==> src/rtl/processador_pkg.sv <==
// Shared definitions for the 8-bit single-cycle processor:
// FSM state encodings, default widths and ALU operation codes.
package processador_pkg;

    localparam int LARGURA_PC_PADRAO   = 8;
    localparam int LARGURA_CONT_PADRAO = 16;

    typedef enum logic [1:0] {
        OCIOSO  = 2'b00,
        EXECUTA = 2'b01,
        PARADO  = 2'b10
    } estado_t;

    typedef enum logic [2:0] {
        ULA_SOMA = 3'd0,
        ULA_SUB  = 3'd1,
        ULA_AND  = 3'd2,
        ULA_OR   = 3'd3,
        ULA_XOR  = 3'd4,
        ULA_SLT  = 3'd5,
        ULA_COMP = 3'd6
    } op_ula_t;

endpackage

==> src/rtl/unidade_pc_if.sv <==
// Control/ALU inputs and PC-stage outputs of unidade_pc.
// The master side (control unit) drives controls; the slave is the stage.
interface unidade_pc_if #(
    parameter int LARGURA_PC   = 8,
    parameter int LARGURA_CONT = 16
);
    logic                    iniciar;
    logic                    stall;
    logic                    desvio_beq;
    logic                    desvio_bne;
    logic                    salto;
    logic                    chamada;
    logic                    retorno;
    logic                    parada;
    logic [LARGURA_PC-1:0]   imediato;
    logic [LARGURA_PC-1:0]   alvo;
    logic                    saida_comp;
    logic [LARGURA_PC-1:0]   pc;
    logic                    pc_valido;
    logic [LARGURA_PC-1:0]   link;
    logic [LARGURA_CONT-1:0] contador_instr;
    logic [1:0]              estado;

    modport master (
        output iniciar, stall, desvio_beq, desvio_bne,
        output salto, chamada, retorno, parada,
        output imediato, alvo, saida_comp,
        input  pc, pc_valido, link, contador_instr, estado
    );

    modport slave (
        input  iniciar, stall, desvio_beq, desvio_bne,
        input  salto, chamada, retorno, parada,
        input  imediato, alvo, saida_comp,
        output pc, pc_valido, link, contador_instr, estado
    );
endinterface

==> src/rtl/somador_desvio.sv <==
// Sequential and branch-target adders for the PC stage.
// imediato has the PC width, so its sign extension is the identity.
module somador_desvio #(
    parameter int LARGURA_PC = 8
) (
    input  logic [LARGURA_PC-1:0] pc,
    input  logic [LARGURA_PC-1:0] imediato,
    output logic [LARGURA_PC-1:0] pc_mais1,
    output logic [LARGURA_PC-1:0] pc_desvio
);
    assign pc_mais1  = pc + LARGURA_PC'(1);
    assign pc_desvio = pc_mais1 + imediato;
endmodule

==> src/rtl/unidade_pc.sv <==
// Program counter, branch resolution, call/return link,
// halt control and saturating retired-instruction counter.
module unidade_pc
    import processador_pkg::*;
#(
    parameter int LARGURA_PC   = LARGURA_PC_PADRAO,
    parameter int LARGURA_CONT = LARGURA_CONT_PADRAO,
    parameter int PC_INICIAL   = 0
) (
    input logic         clock,
    input logic         reset_n,
    unidade_pc_if.slave bus
);
    localparam logic [LARGURA_PC-1:0] PC_INI =
        LARGURA_PC'(PC_INICIAL);

    estado_t                 estado_q, estado_d;
    logic [LARGURA_PC-1:0]   pc_q, pc_d;
    logic [LARGURA_PC-1:0]   link_q, link_d;
    logic [LARGURA_CONT-1:0] cont_q, cont_d;
    logic [LARGURA_PC-1:0]   pc_mais1, pc_desvio;
    logic                    tomado;

    somador_desvio #(.LARGURA_PC(LARGURA_PC)) u_somador (
        .pc        (pc_q),
        .imediato  (bus.imediato),
        .pc_mais1  (pc_mais1),
        .pc_desvio (pc_desvio)
    );

    assign tomado = (bus.desvio_beq & bus.saida_comp) |
                    (bus.desvio_bne & ~bus.saida_comp);

    always_ff @(posedge clock or negedge reset_n) begin
        if (!reset_n) begin
            estado_q <= OCIOSO;
            pc_q     <= PC_INI;
            link_q   <= '0;
            cont_q   <= '0;
        end else begin
            estado_q <= estado_d;
            pc_q     <= pc_d;
            link_q   <= link_d;
            cont_q   <= cont_d;
        end
    end

    always_comb begin
        estado_d = estado_q;
        pc_d     = pc_q;
        link_d   = link_q;
        cont_d   = cont_q;
        case (estado_q)
            OCIOSO: begin
                pc_d = PC_INI;
                if (bus.iniciar) estado_d = EXECUTA;
            end
            EXECUTA: begin
                if (!bus.stall) begin
                    if (cont_q != '1) cont_d = cont_q + 1'b1;
                    if (bus.parada) begin
                        estado_d = PARADO;
                    end else if (bus.retorno) begin
                        pc_d = link_q;
                    end else if (bus.chamada) begin
                        link_d = pc_mais1;
                        pc_d   = bus.alvo;
                    end else if (bus.salto) begin
                        pc_d = bus.alvo;
                    end else if (tomado) begin
                        pc_d = pc_desvio;
                    end else begin
                        pc_d = pc_mais1;
                    end
                end
            end
            PARADO: begin
                if (bus.iniciar) begin
                    estado_d = EXECUTA;
                    pc_d     = PC_INI;
                    link_d   = '0;
                    cont_d   = '0;
                end
            end
            default: estado_d = OCIOSO;
        endcase
    end

    assign bus.pc             = pc_q;
    assign bus.link           = link_q;
    assign bus.contador_instr = cont_q;
    assign bus.estado         = estado_q;
    assign bus.pc_valido      = (estado_q == EXECUTA);
endmodule

==> src/flat_wrapper.sv <==
// flat-port wrapper written by rule: the top's interface ports become plain ports
module unidade_pc_flat import processador_pkg::*;
#(
    parameter int LARGURA_PC   = LARGURA_PC_PADRAO,
    parameter int LARGURA_CONT = LARGURA_CONT_PADRAO,
    parameter int PC_INICIAL   = 0
)
  (clock, reset_n, bus_iniciar, bus_stall, bus_desvio_beq, bus_desvio_bne, bus_salto, bus_chamada, bus_retorno, bus_parada, bus_imediato, bus_alvo, bus_saida_comp, bus_pc, bus_pc_valido, bus_link, bus_contador_instr, bus_estado);
  unidade_pc_if #(.LARGURA_PC(LARGURA_PC), .LARGURA_CONT(LARGURA_CONT)) bus_i ();
  input logic clock;
  input logic reset_n;
  input wire logic [$bits(bus_i.iniciar)-1:0] bus_iniciar;
  input wire logic [$bits(bus_i.stall)-1:0] bus_stall;
  input wire logic [$bits(bus_i.desvio_beq)-1:0] bus_desvio_beq;
  input wire logic [$bits(bus_i.desvio_bne)-1:0] bus_desvio_bne;
  input wire logic [$bits(bus_i.salto)-1:0] bus_salto;
  input wire logic [$bits(bus_i.chamada)-1:0] bus_chamada;
  input wire logic [$bits(bus_i.retorno)-1:0] bus_retorno;
  input wire logic [$bits(bus_i.parada)-1:0] bus_parada;
  input wire logic [$bits(bus_i.imediato)-1:0] bus_imediato;
  input wire logic [$bits(bus_i.alvo)-1:0] bus_alvo;
  input wire logic [$bits(bus_i.saida_comp)-1:0] bus_saida_comp;
  output wire logic [$bits(bus_i.pc)-1:0] bus_pc;
  output wire logic [$bits(bus_i.pc_valido)-1:0] bus_pc_valido;
  output wire logic [$bits(bus_i.link)-1:0] bus_link;
  output wire logic [$bits(bus_i.contador_instr)-1:0] bus_contador_instr;
  output wire logic [$bits(bus_i.estado)-1:0] bus_estado;
  assign bus_i.iniciar = bus_iniciar;
  assign bus_i.stall = bus_stall;
  assign bus_i.desvio_beq = bus_desvio_beq;
  assign bus_i.desvio_bne = bus_desvio_bne;
  assign bus_i.salto = bus_salto;
  assign bus_i.chamada = bus_chamada;
  assign bus_i.retorno = bus_retorno;
  assign bus_i.parada = bus_parada;
  assign bus_i.imediato = bus_imediato;
  assign bus_i.alvo = bus_alvo;
  assign bus_i.saida_comp = bus_saida_comp;
  assign bus_pc = bus_i.pc;
  assign bus_pc_valido = bus_i.pc_valido;
  assign bus_link = bus_i.link;
  assign bus_contador_instr = bus_i.contador_instr;
  assign bus_estado = bus_i.estado;
  unidade_pc #(.LARGURA_PC(LARGURA_PC), .LARGURA_CONT(LARGURA_CONT), .PC_INICIAL(PC_INICIAL)) u_core (.clock(clock), .reset_n(reset_n), .bus(bus_i));
endmodule
==> config.mk <==
export PLATFORM = ihp-sg13g2
export DESIGN_NAME = unidade_pc_flat
export DESIGN_NICKNAME = d
export VERILOG_FILES = /design/src/rtl/processador_pkg.sv /design/src/rtl/unidade_pc_if.sv /design/src/rtl/somador_desvio.sv /design/src/rtl/unidade_pc.sv /design/src/flat_wrapper.sv
export SDC_FILE = /design/constraint.sdc
export NUM_CORES = 1
export LEC_CHECK = 0
export BUFFER_PORTS_ARGS = -buffer_cell sg13g2_buf_2
export CORE_MARGIN = 20
export CORE_UTILIZATION = 60
export DETAILED_ROUTE_END_ITERATION = 7
export PLACE_DENSITY = 0.95
export SLEW_MARGIN = 20
export SYNTH_ARGS = -nofsm -noshare
export SYNTH_HDL_FRONTEND = slang
export SYNTH_HIERARCHICAL = 1
export SYNTH_SLANG_ARGS = --single-unit
==> constraint.sdc <==
create_clock -name clock -period 4.8 [get_ports clock]
set_input_delay 0.24 -clock clock [delete_from_list [all_inputs] [get_ports clock]]
set_output_delay 0.24 -clock clock [all_outputs]
set_load 0.02 [all_outputs]
==> results of run 1 <==
[kinds of logic after synthesis]
kind of cell	after synthesis
buf+inv	26
mux	11
compound gates	83
xor+xnor	21
flops	34
simple gates	116
[placed cells by master (no fill, tap or decap), drive strengths merged, types with 2 or more instances in the layout]
cell	netlist	routed
nand2b	5	5
nand3	10	10
xnor2	17	17
and2	2	2
inv	15	21
and4	2	2
and3	2	2
nand4	7	7
buf	11	90
a221oi	2	2
nor2b	14	14
nor2	14	14
nand2	41	41
nor3	4	4
nor4	4	4
o21ai	39	39
a21oi	29	29
mux2	11	11
or3	4	4
a22oi	10	10
or2	5	5
a21o	3	3
xor2	4	4
dfrbpq	34	34
[cell type report]
cell class | instances | area [sq um] | share of cell area (%)
clock buffer | 9 | 130.6 | 2.616
clock inverter | 6 | 32.66 | 0.6541
inverter | 15 | 81.65 | 1.635
multi-input combinational | 231 | 2384 | 47.75
sequential | 34 | 1666 | 33.36
timing repair buffer | 81 | 698.5 | 13.99
[synthesized netlist by cell type]
library cell   n  area [sq um]
nand2_1       41         297.6
o21ai_1       39         353.8
dfrbpq_1      34          1666
a21oi_1       27         244.9
xnor2_1       17         246.8
inv_1         15         81.65
nor2_1        14         101.6
nor2b_1       12         108.9
a22oi_1       10         108.5
mux2_1        10         181.4
nand3_1       10         90.72
nand4_1        7         76.20
nand2b_1       5         45.36
buf_1          4         29.03
nor3_1         4         36.29
nor4_2         4         87.09
xor2_1         4         58.06
buf_2          3         27.22
or2_1          3         27.22
or3_1          3         38.10
a21o_1         2         25.40
a21oi_2        2         29.03
a221oi_1       2         29.03
and2_1         2         18.14
and4_1         2         29.03
buf_4          2         29.03
nor2b_2        2         25.40
or2_2          2         21.77
a21o_2         1         14.52
and3_1         1         12.70
and3_2         1         12.70
buf_16         1         45.36
buf_8          1         23.59
mux2_2         1         19.96
nand3b_1       1         12.70
or3_2          1         14.52
or4_2          1         16.33
[state kept, by name, summed over array words and instances (netlist names)]
name	count
u_core/bus.pc	8
u_core/bus.link	8
u_core/bus.estado	2
u_core/bus.contador_instr	16
[power by group]
| group | internal [mW] | total [mW] | switching, mW |
|---|---|---|---|
| Clock | 0.0723 | 0.141 | 0.0684 |
| Combinational | 0.105 | 0.253 | 0.149 |
| Sequential | 0.464 | 0.508 | 0.0442 |
| Total | 0.641 | 0.902 | 0.261 |
[metal layers]
metal / vias up / global-route usage, % / wire length (um)
Metal5: - / 0 / 0
Metal4: 0 / 0.4816 / 377
Metal3: 73 / 11.91 / 3719
Metal2: 1052 / 20.41 / 4728
Metal1: 1210 / - / -
[worst paths after layout]
path | from | end | slack (ns) | depth (start not counted)
min in group clock | bus_iniciar | u_core/bus.estado[0] | 0.24 | 2
setup reg to reg | u_core/bus.pc[2] | u_core/bus.pc[7] | 2.90 | 11
hold / removal | reset_n | u_core/bus.contador_instr[13] | 0.19 | 1
max in group asynchronous | reset_n | u_core/bus.link[0] | 3.92 | 4
hold reg to reg | u_core/bus.link[0] | u_core/bus.link[0] | 0.31 | 2
setup / recovery | u_core/bus.pc[2] | u_core/bus.pc[7] | 2.90 | 11
==> impl_metrics.py, run 1 <==
metrics = {
    "global_route": {
        "grt_max_degree": 9,
        "grt_pass1_wl_um": 14130,
        "grt_use_total_pct": 7.916,
        "antenna_found_initial": 0,
        "grt_pass1_vias": 2355,
        "grt.overflow.total": 0,
    },
    "floorplan": {
        "chipWidth_um": 124.5,
        "taps": 0,
        "rows": 21,
        "dieArea_sq_mm": 0.01550,
        "die_h_um": 124.5,
        "ios": 62,
        "start_util_pct": 64.27,
        "core_sq_mm": 0.006668,
    },
    "detailed_routing": {
        "drc": 0,
        "vias_per_cell": 6.210,
        "routed_wl_um": 8826,
        "num_vias": 2335,
        "first_iter_violations": 123,
        "antenna_left": 0,
        "dr.pass1.iters": 4,
        "wl_per_cell_um": 23.47,
    },
    "layout": {
        "final_util_pct": 74.88,
        "n_fill_cell": 322,
        "syn_to_final_growth_pct": 16.51,
        "antenna_cells": 0,
        "final_nets": 399,
        "drive_gt1_share_pct": 22.61,
        "stdcell_area_sq_mm": 0.004993,
        "finalNonFillerCells": 376,
    },
    "job": {
        "cap_violations": 0,
    },
    "power": {
        "ir_drop_mv": 2.319,
        "pwr_density_cell_mw_per_mm2": 180.6,
        "p_leak_nw": 132.2,
        "p_total_uw": 902.0,
    },
    "setup_path": {
        "timing.critical_path.mode_cell": "o21ai_1",
        "crit_slowest_cell": "a221oi_1",
        "endpoint_kind": "flop",
        "path_cells": "buf_1 > o21ai_1 > a221oi_1 > a21oi_2 > o21ai_1 > nand4_1 > and4_1 > xnor2_1 > mux2_1 > a21oi_1 > o21ai_1",
        "critical_path.top_delay_family": "compound AO/OA/AOI/OAI gates",
        "critical_path_class": "flop to flop",
        "arrival_ns": 1.99,
        "start_kind": "flop",
        "crit_path_max_fanout": 7,
        "slowest_delay_ns": 0.29,
        "worst_ep_required_time_ns": 4.90,
        "cp_num_buf_inv": 1,
    },
    "sta": {
        "finalWorstSetupSlack_ns": 2.902,
        "rsz0062_at_grt": "false",
        "fin_crit_sh_pct": 39.54,
        "drv_slew": 0,
        "drv_fanout": 0,
        "hold_ws_ns": 0.1876,
        "slew_headroom_pct": 82.35,
        "worstMarginPinSlew_ns": 0.4426,
        "clock_skew_ns": 0.005262,
        "hold_viol": 0,
        "setup_violations": 0,
        "tns_ns": 0,
        "fmax_mhz": 527.0,
        "fin_crit_ns": 1.898,
    },
    "placement": {
        "dpl.hpwl_um": 7119,
        "dp_slack_ns": 2.959,
        "dpl.cell_count": 361,
        "dpl-instance-area_sq_mm": 0.004830,
        "gp_congestion": 0.5088,
        "port_buffers": 61,
    },
    "logic_synthesis": {
        "synth-simple-area-share_pct": 25.02,
        "yosys_warnings": 5,
        "postSynthAreaPerCell_sq_um": 14.73,
        "ys_ff_latch": 34,
        "synth_cells": 291,
        "syn_area_sq_mm": 0.004286,
        "synth_xor_area_share_pct": 7.113,
        "synth_comb_area_leader": "simple AND/OR/NAND/NOR gates",
        "syn-num-nets": 318,
        "ys_types": 37,
        "synth_compound_area_share_pct": 18.79,
        "yosysSeqAreaShare_pct": 38.87,
        "synthMuxAreaShare_pct": 4.700,
    },
    "clock_tree": {
        "hold_buffers": 0,
        "htree_num_levels": 3,
        "cts_sinks": 34,
        "clk_latency_ns": 0.22,
        "cts_setup_buffers": 0,
        "cts.path.max_buffers": 2,
        "root_buffer": "buf_4",
        "cts_made_buffers": 9,
        "cts_tree": "done",
        "cts_resized": 0,
        "clkTransAtPathRegs_ns": 0.04,
    },
    "status": {
        "outcome": "completed",
    },
    "worst_hold_path": {
        "hold_class": "input port to asynchronous set/reset pin",
    },
}
Note: power is estimated with default switching activity, not from simulation.
==> inputs of run 2 (changes only) <==
Settings changed: CORE_UTILIZATION 60 to 55, PLACE_DENSITY 0.95 to 0.91.
Clock period 4.8 ns to 1.8 ns, I/O delays scaled along.
==> impl_metrics.py, run 2 (synthesis results as in run 1) <==
metrics = {
    "status": {
        "outcome": "completed",
    },
    "setup_path": {
        "r2r_cells": 12,
        "arrival_ns": 1.79,
        "worst_r2r_endpoint": "u_core/bus.pc[7]",
        "worst_ep_required_time_ns": 1.90,
        "critical_path_class": "flop to flop",
        "endpoint_kind": "flop",
        "crit_path_max_fanout": 6,
        "rr_startpoint": "u_core/bus.pc[2]",
        "rrSetupSlack_ns": 0.11,
        "start_kind": "flop",
    },
    "layout": {
        "area.sequential_sq_mm": 0.001666,
        "finalNonFillerCells": 379,
        "multi_input_area_sq_mm": 0.002390,
        "final_cell_mix": "buf_2, nand2_1, o21ai_1, dfrbpq_1, a21oi_1",
        "n_fill_cell": 367,
        "final_nets": 402,
        "drive_gt1_share_pct": 23.22,
        "syn_to_final_growth_pct": 17.23,
        "mostFrequentLayoutCell": "buf_2",
        "largest_register_ff_count": 16,
        "antenna_cells": 0,
    },
    "sta": {
        "hold_viol": 0,
        "fin_crit_ns": 1.692,
        "drv_slew": 0,
        "clock_skew_ns": 0.007420,
        "setup_violations": 0,
        "fmax_mhz": 591.0,
        "fin_crit_sh_pct": 94.01,
        "finalWorstSetupSlack_ns": 0.1078,
        "worstMarginPinSlew_ns": 0.3921,
        "drv_fanout": 0,
        "tns_ns": 0,
        "slew_headroom_pct": 84.36,
    },
    "clock_tree": {
        "cts_made_buffers": 9,
        "cts.path.max_buffers": 2,
        "clk_latency_ns": 0.22,
        "root_buffer": "buf_4",
        "cts_sinks": 34,
        "cts_tree": "done",
        "clkTransAtPathRegs_ns": 0.04,
        "htree_num_levels": 3,
    },
    "floorplan": {
        "core_sq_mm": 0.007305,
        "die_h_um": 128.3,
        "ios": 62,
        "rows": 22,
        "taps": 0,
        "dieArea_sq_mm": 0.01645,
        "chipWidth_um": 128.3,
        "start_util_pct": 58.67,
    },
    "detailed_routing": {
        "routed_wl_um": 9306,
        "dr.pass1.iters": 4,
        "drc": 0,
        "vias_per_cell": 6.245,
        "antenna_left": 0,
        "first_iter_violations": 132,
        "num_vias": 2367,
        "wl_per_cell_um": 24.55,
    },
    "worst_hold_path": {
        "worstHoldPathCells": 2,
        "hold-path-endpoint": "u_core/bus.estado[0]",
        "hold_class": "input port to flop",
        "holdCritStartpoint": "bus_iniciar",
    },
    "placement": {
        "dp_slack_ns": 0.1139,
        "port_buffers": 61,
        "dpl.cell_count": 360,
        "dpl.hpwl_um": 7350,
        "gp_congestion": 0.5040,
    },
    "power": {
        "p_total_mw": 2.411,
        "pwr_density_cell_mw_per_mm2": 479.8,
        "ir_drop_mv": 5.099,
        "p_leak_nw": 169.2,
    },
    "global_route": {
        "grt_max_degree": 9,
        "grt.overflow.total": 0,
        "grt_use_total_pct": 7.837,
        "grt_pass1_wl_um": 14390,
        "antenna_found_initial": 0,
        "grt_pass1_vias": 2238,
    },
    "job": {
        "cap_violations": 0,
    },
}
==> run 2: cell types whose count changed in the layout (fill, tap and decap cells not counted), sizes merged <==
cell  delta
buf      +3
==> run 2: worst max-delay path by stage <==
stage	startpoint	to	slack (ns)	cells past startpoint
finish	u_core/bus.pc[2]	u_core/bus.pc[7]	0.11	12
global route	u_core/bus.pc[2]	u_core/bus.pc[7]	-0.05	12
CTS	u_core/bus.pc[2]	u_core/bus.pc[7]	0.1	10
detailed placement	u_core/bus.pc[2]	u_core/bus.pc[7]	0.11	10
global placement	u_core/bus.pc[2]	u_core/bus.pc[7]	0.19	10
floorplan	u_core/bus.pc[0]	u_core/bus.pc[7]	0.09	11
==> run 2: timing repair <==
action,4_1_cts,5_1_grt
setup endpoints to repair,0,2
endpoints found under the hold margin,0,0
hold buffers,0,0
gates resized for setup,0,1
setup buffers,0,4
==> run 2: final cells by class <==
class,instances,share of cell area [%]
Multi-Input combinational cell,231,47.56
Sequential cell,34,33.15
Timing Repair Buffer,84,14.41
Clock buffer,9,2.600
Inverter,15,1.625
Clock inverter,6,0.6501
==> run 2: per-layer routing <==
layer / track usage (%) / wire (um) / part of all wire, % / up-vias
Metal1: - / - / - / 1214
Metal2: 21.99 / 5187 / 56 / 1061
Metal3: 10.70 / 3633 / 39 / 88
Metal4: 0.08691 / 464 / 5.0 / 4
Metal5: 0 / 21 / 0.23 / -
==> run 2: report_power, final <==
group,internal (mW),switching [mW]
clock,0.193,0.182
combinational,0.282,0.399
sequential,1.24,0.117
==> run 2: critical path: stages, from the launching register on <==
cell and delay (ns):
dfrbpq_1 0.24, o21ai_1 0.09, a221oi_1 0.19, buf_2 0.15, a21oi_2 0.08, o21ai_1 0.10
buf_2 0.11, nand4_1 0.12, and4_1 0.12, xnor2_1 0.09, mux2_1 0.12, a21oi_1 0.08
o21ai_1 0.06
==> run 2: per-stage QoR <==
step	hold WS (ns)	utilization (%)	area [sq um]
finish	0.1003	68.78	5024
global route	0.08127	68.78	5024
CTS	0.08510	68.26	4986
detailed placement	0.2926	66.02	4823
global placement	0.2896	66.02	4823
floorplan	0.1870	-	4286
==> inputs of run 3 (changes only) <==
Settings changed: REMOVE_ABC_BUFFERS set to 1.
==> impl_metrics.py, run 3 (synthesis results as in run 1) <==
metrics = {
    "status": {
        "outcome": "completed",
    },
    "worst_hold_path": {
        "hold-path-endpoint": "u_core/bus.estado[0]",
        "worstHoldPathCells": 2,
        "holdCritStartpoint": "bus_iniciar",
        "hold_class": "input port to flop",
    },
    "layout": {
        "largest_register_ff_count": 16,
        "mostFrequentLayoutCell": "buf_2",
        "antenna_cells": 0,
        "syn_to_final_growth_pct": 17.36,
        "finalNonFillerCells": 379,
        "n_fill_cell": 385,
        "stdcell_area_sq_mm": 0.005030,
        "drive_gt1_share_pct": 24.01,
        "final_cell_mix": "buf_2, nand2_1, o21ai_1, dfrbpq_1, a21oi_1",
        "final_nets": 402,
    },
    "power": {
        "p_leak_nw": 165.9,
        "ir_drop_mv": 5.984,
        "p_total_mw": 2.414,
        "pwr_density_cell_mw_per_mm2": 480.0,
    },
    "floorplan": {
        "core_sq_mm": 0.007305,
        "rows": 22,
        "die_h_um": 128.3,
        "start_util_pct": 58.67,
        "dieArea_sq_mm": 0.01645,
        "ios": 62,
        "taps": 0,
        "chipWidth_um": 128.3,
    },
    "detailed_routing": {
        "num_vias": 2421,
        "routed_wl_um": 9450,
        "first_iter_violations": 152,
        "wl_per_cell_um": 24.93,
        "dr.pass1.iters": 4,
        "vias_per_cell": 6.388,
        "antenna_left": 0,
        "drc": 0,
    },
    "clock_tree": {
        "clk_latency_ns": 0.22,
        "cts_sinks": 34,
        "root_buffer": "buf_4",
        "cts.path.max_buffers": 2,
        "htree_num_levels": 3,
        "cts_made_buffers": 9,
        "clkTransAtPathRegs_ns": 0.04,
        "cts_tree": "done",
    },
    "setup_path": {
        "worst_ep_required_time_ns": 1.90,
        "rrSetupSlack_ns": 0.13,
        "start_kind": "flop",
        "endpoint_kind": "flop",
        "critical_path_class": "flop to flop",
        "worst_r2r_endpoint": "u_core/bus.pc[7]",
        "crit_path_max_fanout": 6,
        "arrival_ns": 1.77,
        "rr_startpoint": "u_core/bus.pc[1]",
        "r2r_cells": 11,
    },
    "job": {
        "cap_violations": 0,
    },
    "sta": {
        "hold_ws_ns": 0.1045,
        "slew_headroom_pct": 83.92,
        "clock_skew_ns": 0.004125,
        "worstMarginPinSlew_ns": 0.4033,
        "fin_crit_sh_pct": 92.74,
        "fmax_mhz": 599.0,
        "drv_fanout": 0,
        "hold_viol": 0,
        "finalWorstSetupSlack_ns": 0.1306,
        "fin_crit_ns": 1.669,
        "drv_slew": 0,
        "setup_violations": 0,
    },
    "global_route": {
        "grt_pass1_wl_um": 14460,
        "grt_use_total_pct": 7.931,
        "grt_max_degree": 9,
        "grt_pass1_vias": 2278,
        "grt.overflow.total": 0,
        "antenna_found_initial": 0,
    },
    "placement": {
        "dpl-instance-area_sq_mm": 0.004823,
        "gp_congestion": 0.4990,
        "dp_slack_ns": 0.02193,
        "dpl.cell_count": 360,
        "port_buffers": 61,
        "dpl.hpwl_um": 7537,
    },
}
## run 3: cell types whose count changed in the layout (fill, tap and decap cells not counted)
cell      change
dfrbpq_1      -2
dfrbpq_2      +2
buf_2         +1
buf_1         -1
## run 3: worst max-delay path, cell delays in order (launching register included)
cell and delay, ns:
dfrbpq_1 0.21, and3_2 0.14, a221oi_1 0.09, buf_2 0.13, a21oi_2 0.08, o21ai_1 0.23, nand4_1 0.16, and4_1 0.13
xnor2_1 0.09, mux2_1 0.13, a21oi_1 0.09, o21ai_1 0.06
## run 3: area by class of cell
cell class	count	area [sq um]	area share, %
multi-input cells	231	2390	47.51
clock buffers	9	130.6	2.597
flip-flops and latches	34	1669	33.19
clock inverters	6	32.66	0.6494
inverters	15	81.65	1.623
repair buffers	84	725.8	14.43
## run 3: worst max-delay path by stage
stage | start | endpoint | slack, ns | depth (start not counted)
after floorplan | u_core/bus.pc[0] | u_core/bus.pc[7] | 0.12 | 10
after global placement | u_core/bus.pc[0] | u_core/bus.pc[7] | 0.18 | 10
after detailed placement | u_core/bus.pc[0] | u_core/bus.pc[7] | 0.02 | 10
after CTS | u_core/bus.pc[0] | u_core/bus.pc[7] | 0.01 | 10
after global routing | u_core/bus.pc[1] | u_core/bus.pc[7] | -0.03 | 11
final | u_core/bus.pc[1] | u_core/bus.pc[7] | 0.13 | 11
## run 3: repair_timing
item	in CTS	in global routing
gates resized for setup	0	5
setup endpoints to repair	0	2
hold buffers	0	0
setup buffers	0	4
## run 3: power breakdown
group,internal [mW],switching [mW]
Clock,0.193,0.181
Sequential,1.24,0.121
Combinational,0.285,0.396
Total,1.72,0.698
## run 3: through the flow
| stage | TNS [ns] | util, % |
|---|---|---|
| 5_1_grt | -0.03369 | 68.85 |
| 6_report | 0 | 68.85 |
| 3_3_place_gp | 0 | 66.02 |
| 2_1_floorplan | 0 | - |
| 3_5_place_dp | 0 | 66.02 |
| 4_1_cts | 0 | 68.26 |
## run 3: layer usage
layer,up-vias,GRT usage [%],routed length (um)
Metal1,1214,-,-
Metal4,2,0.08691,687
Metal3,120,10.94,3723
Metal5,-,0,27
Metal2,1085,22.10,5011
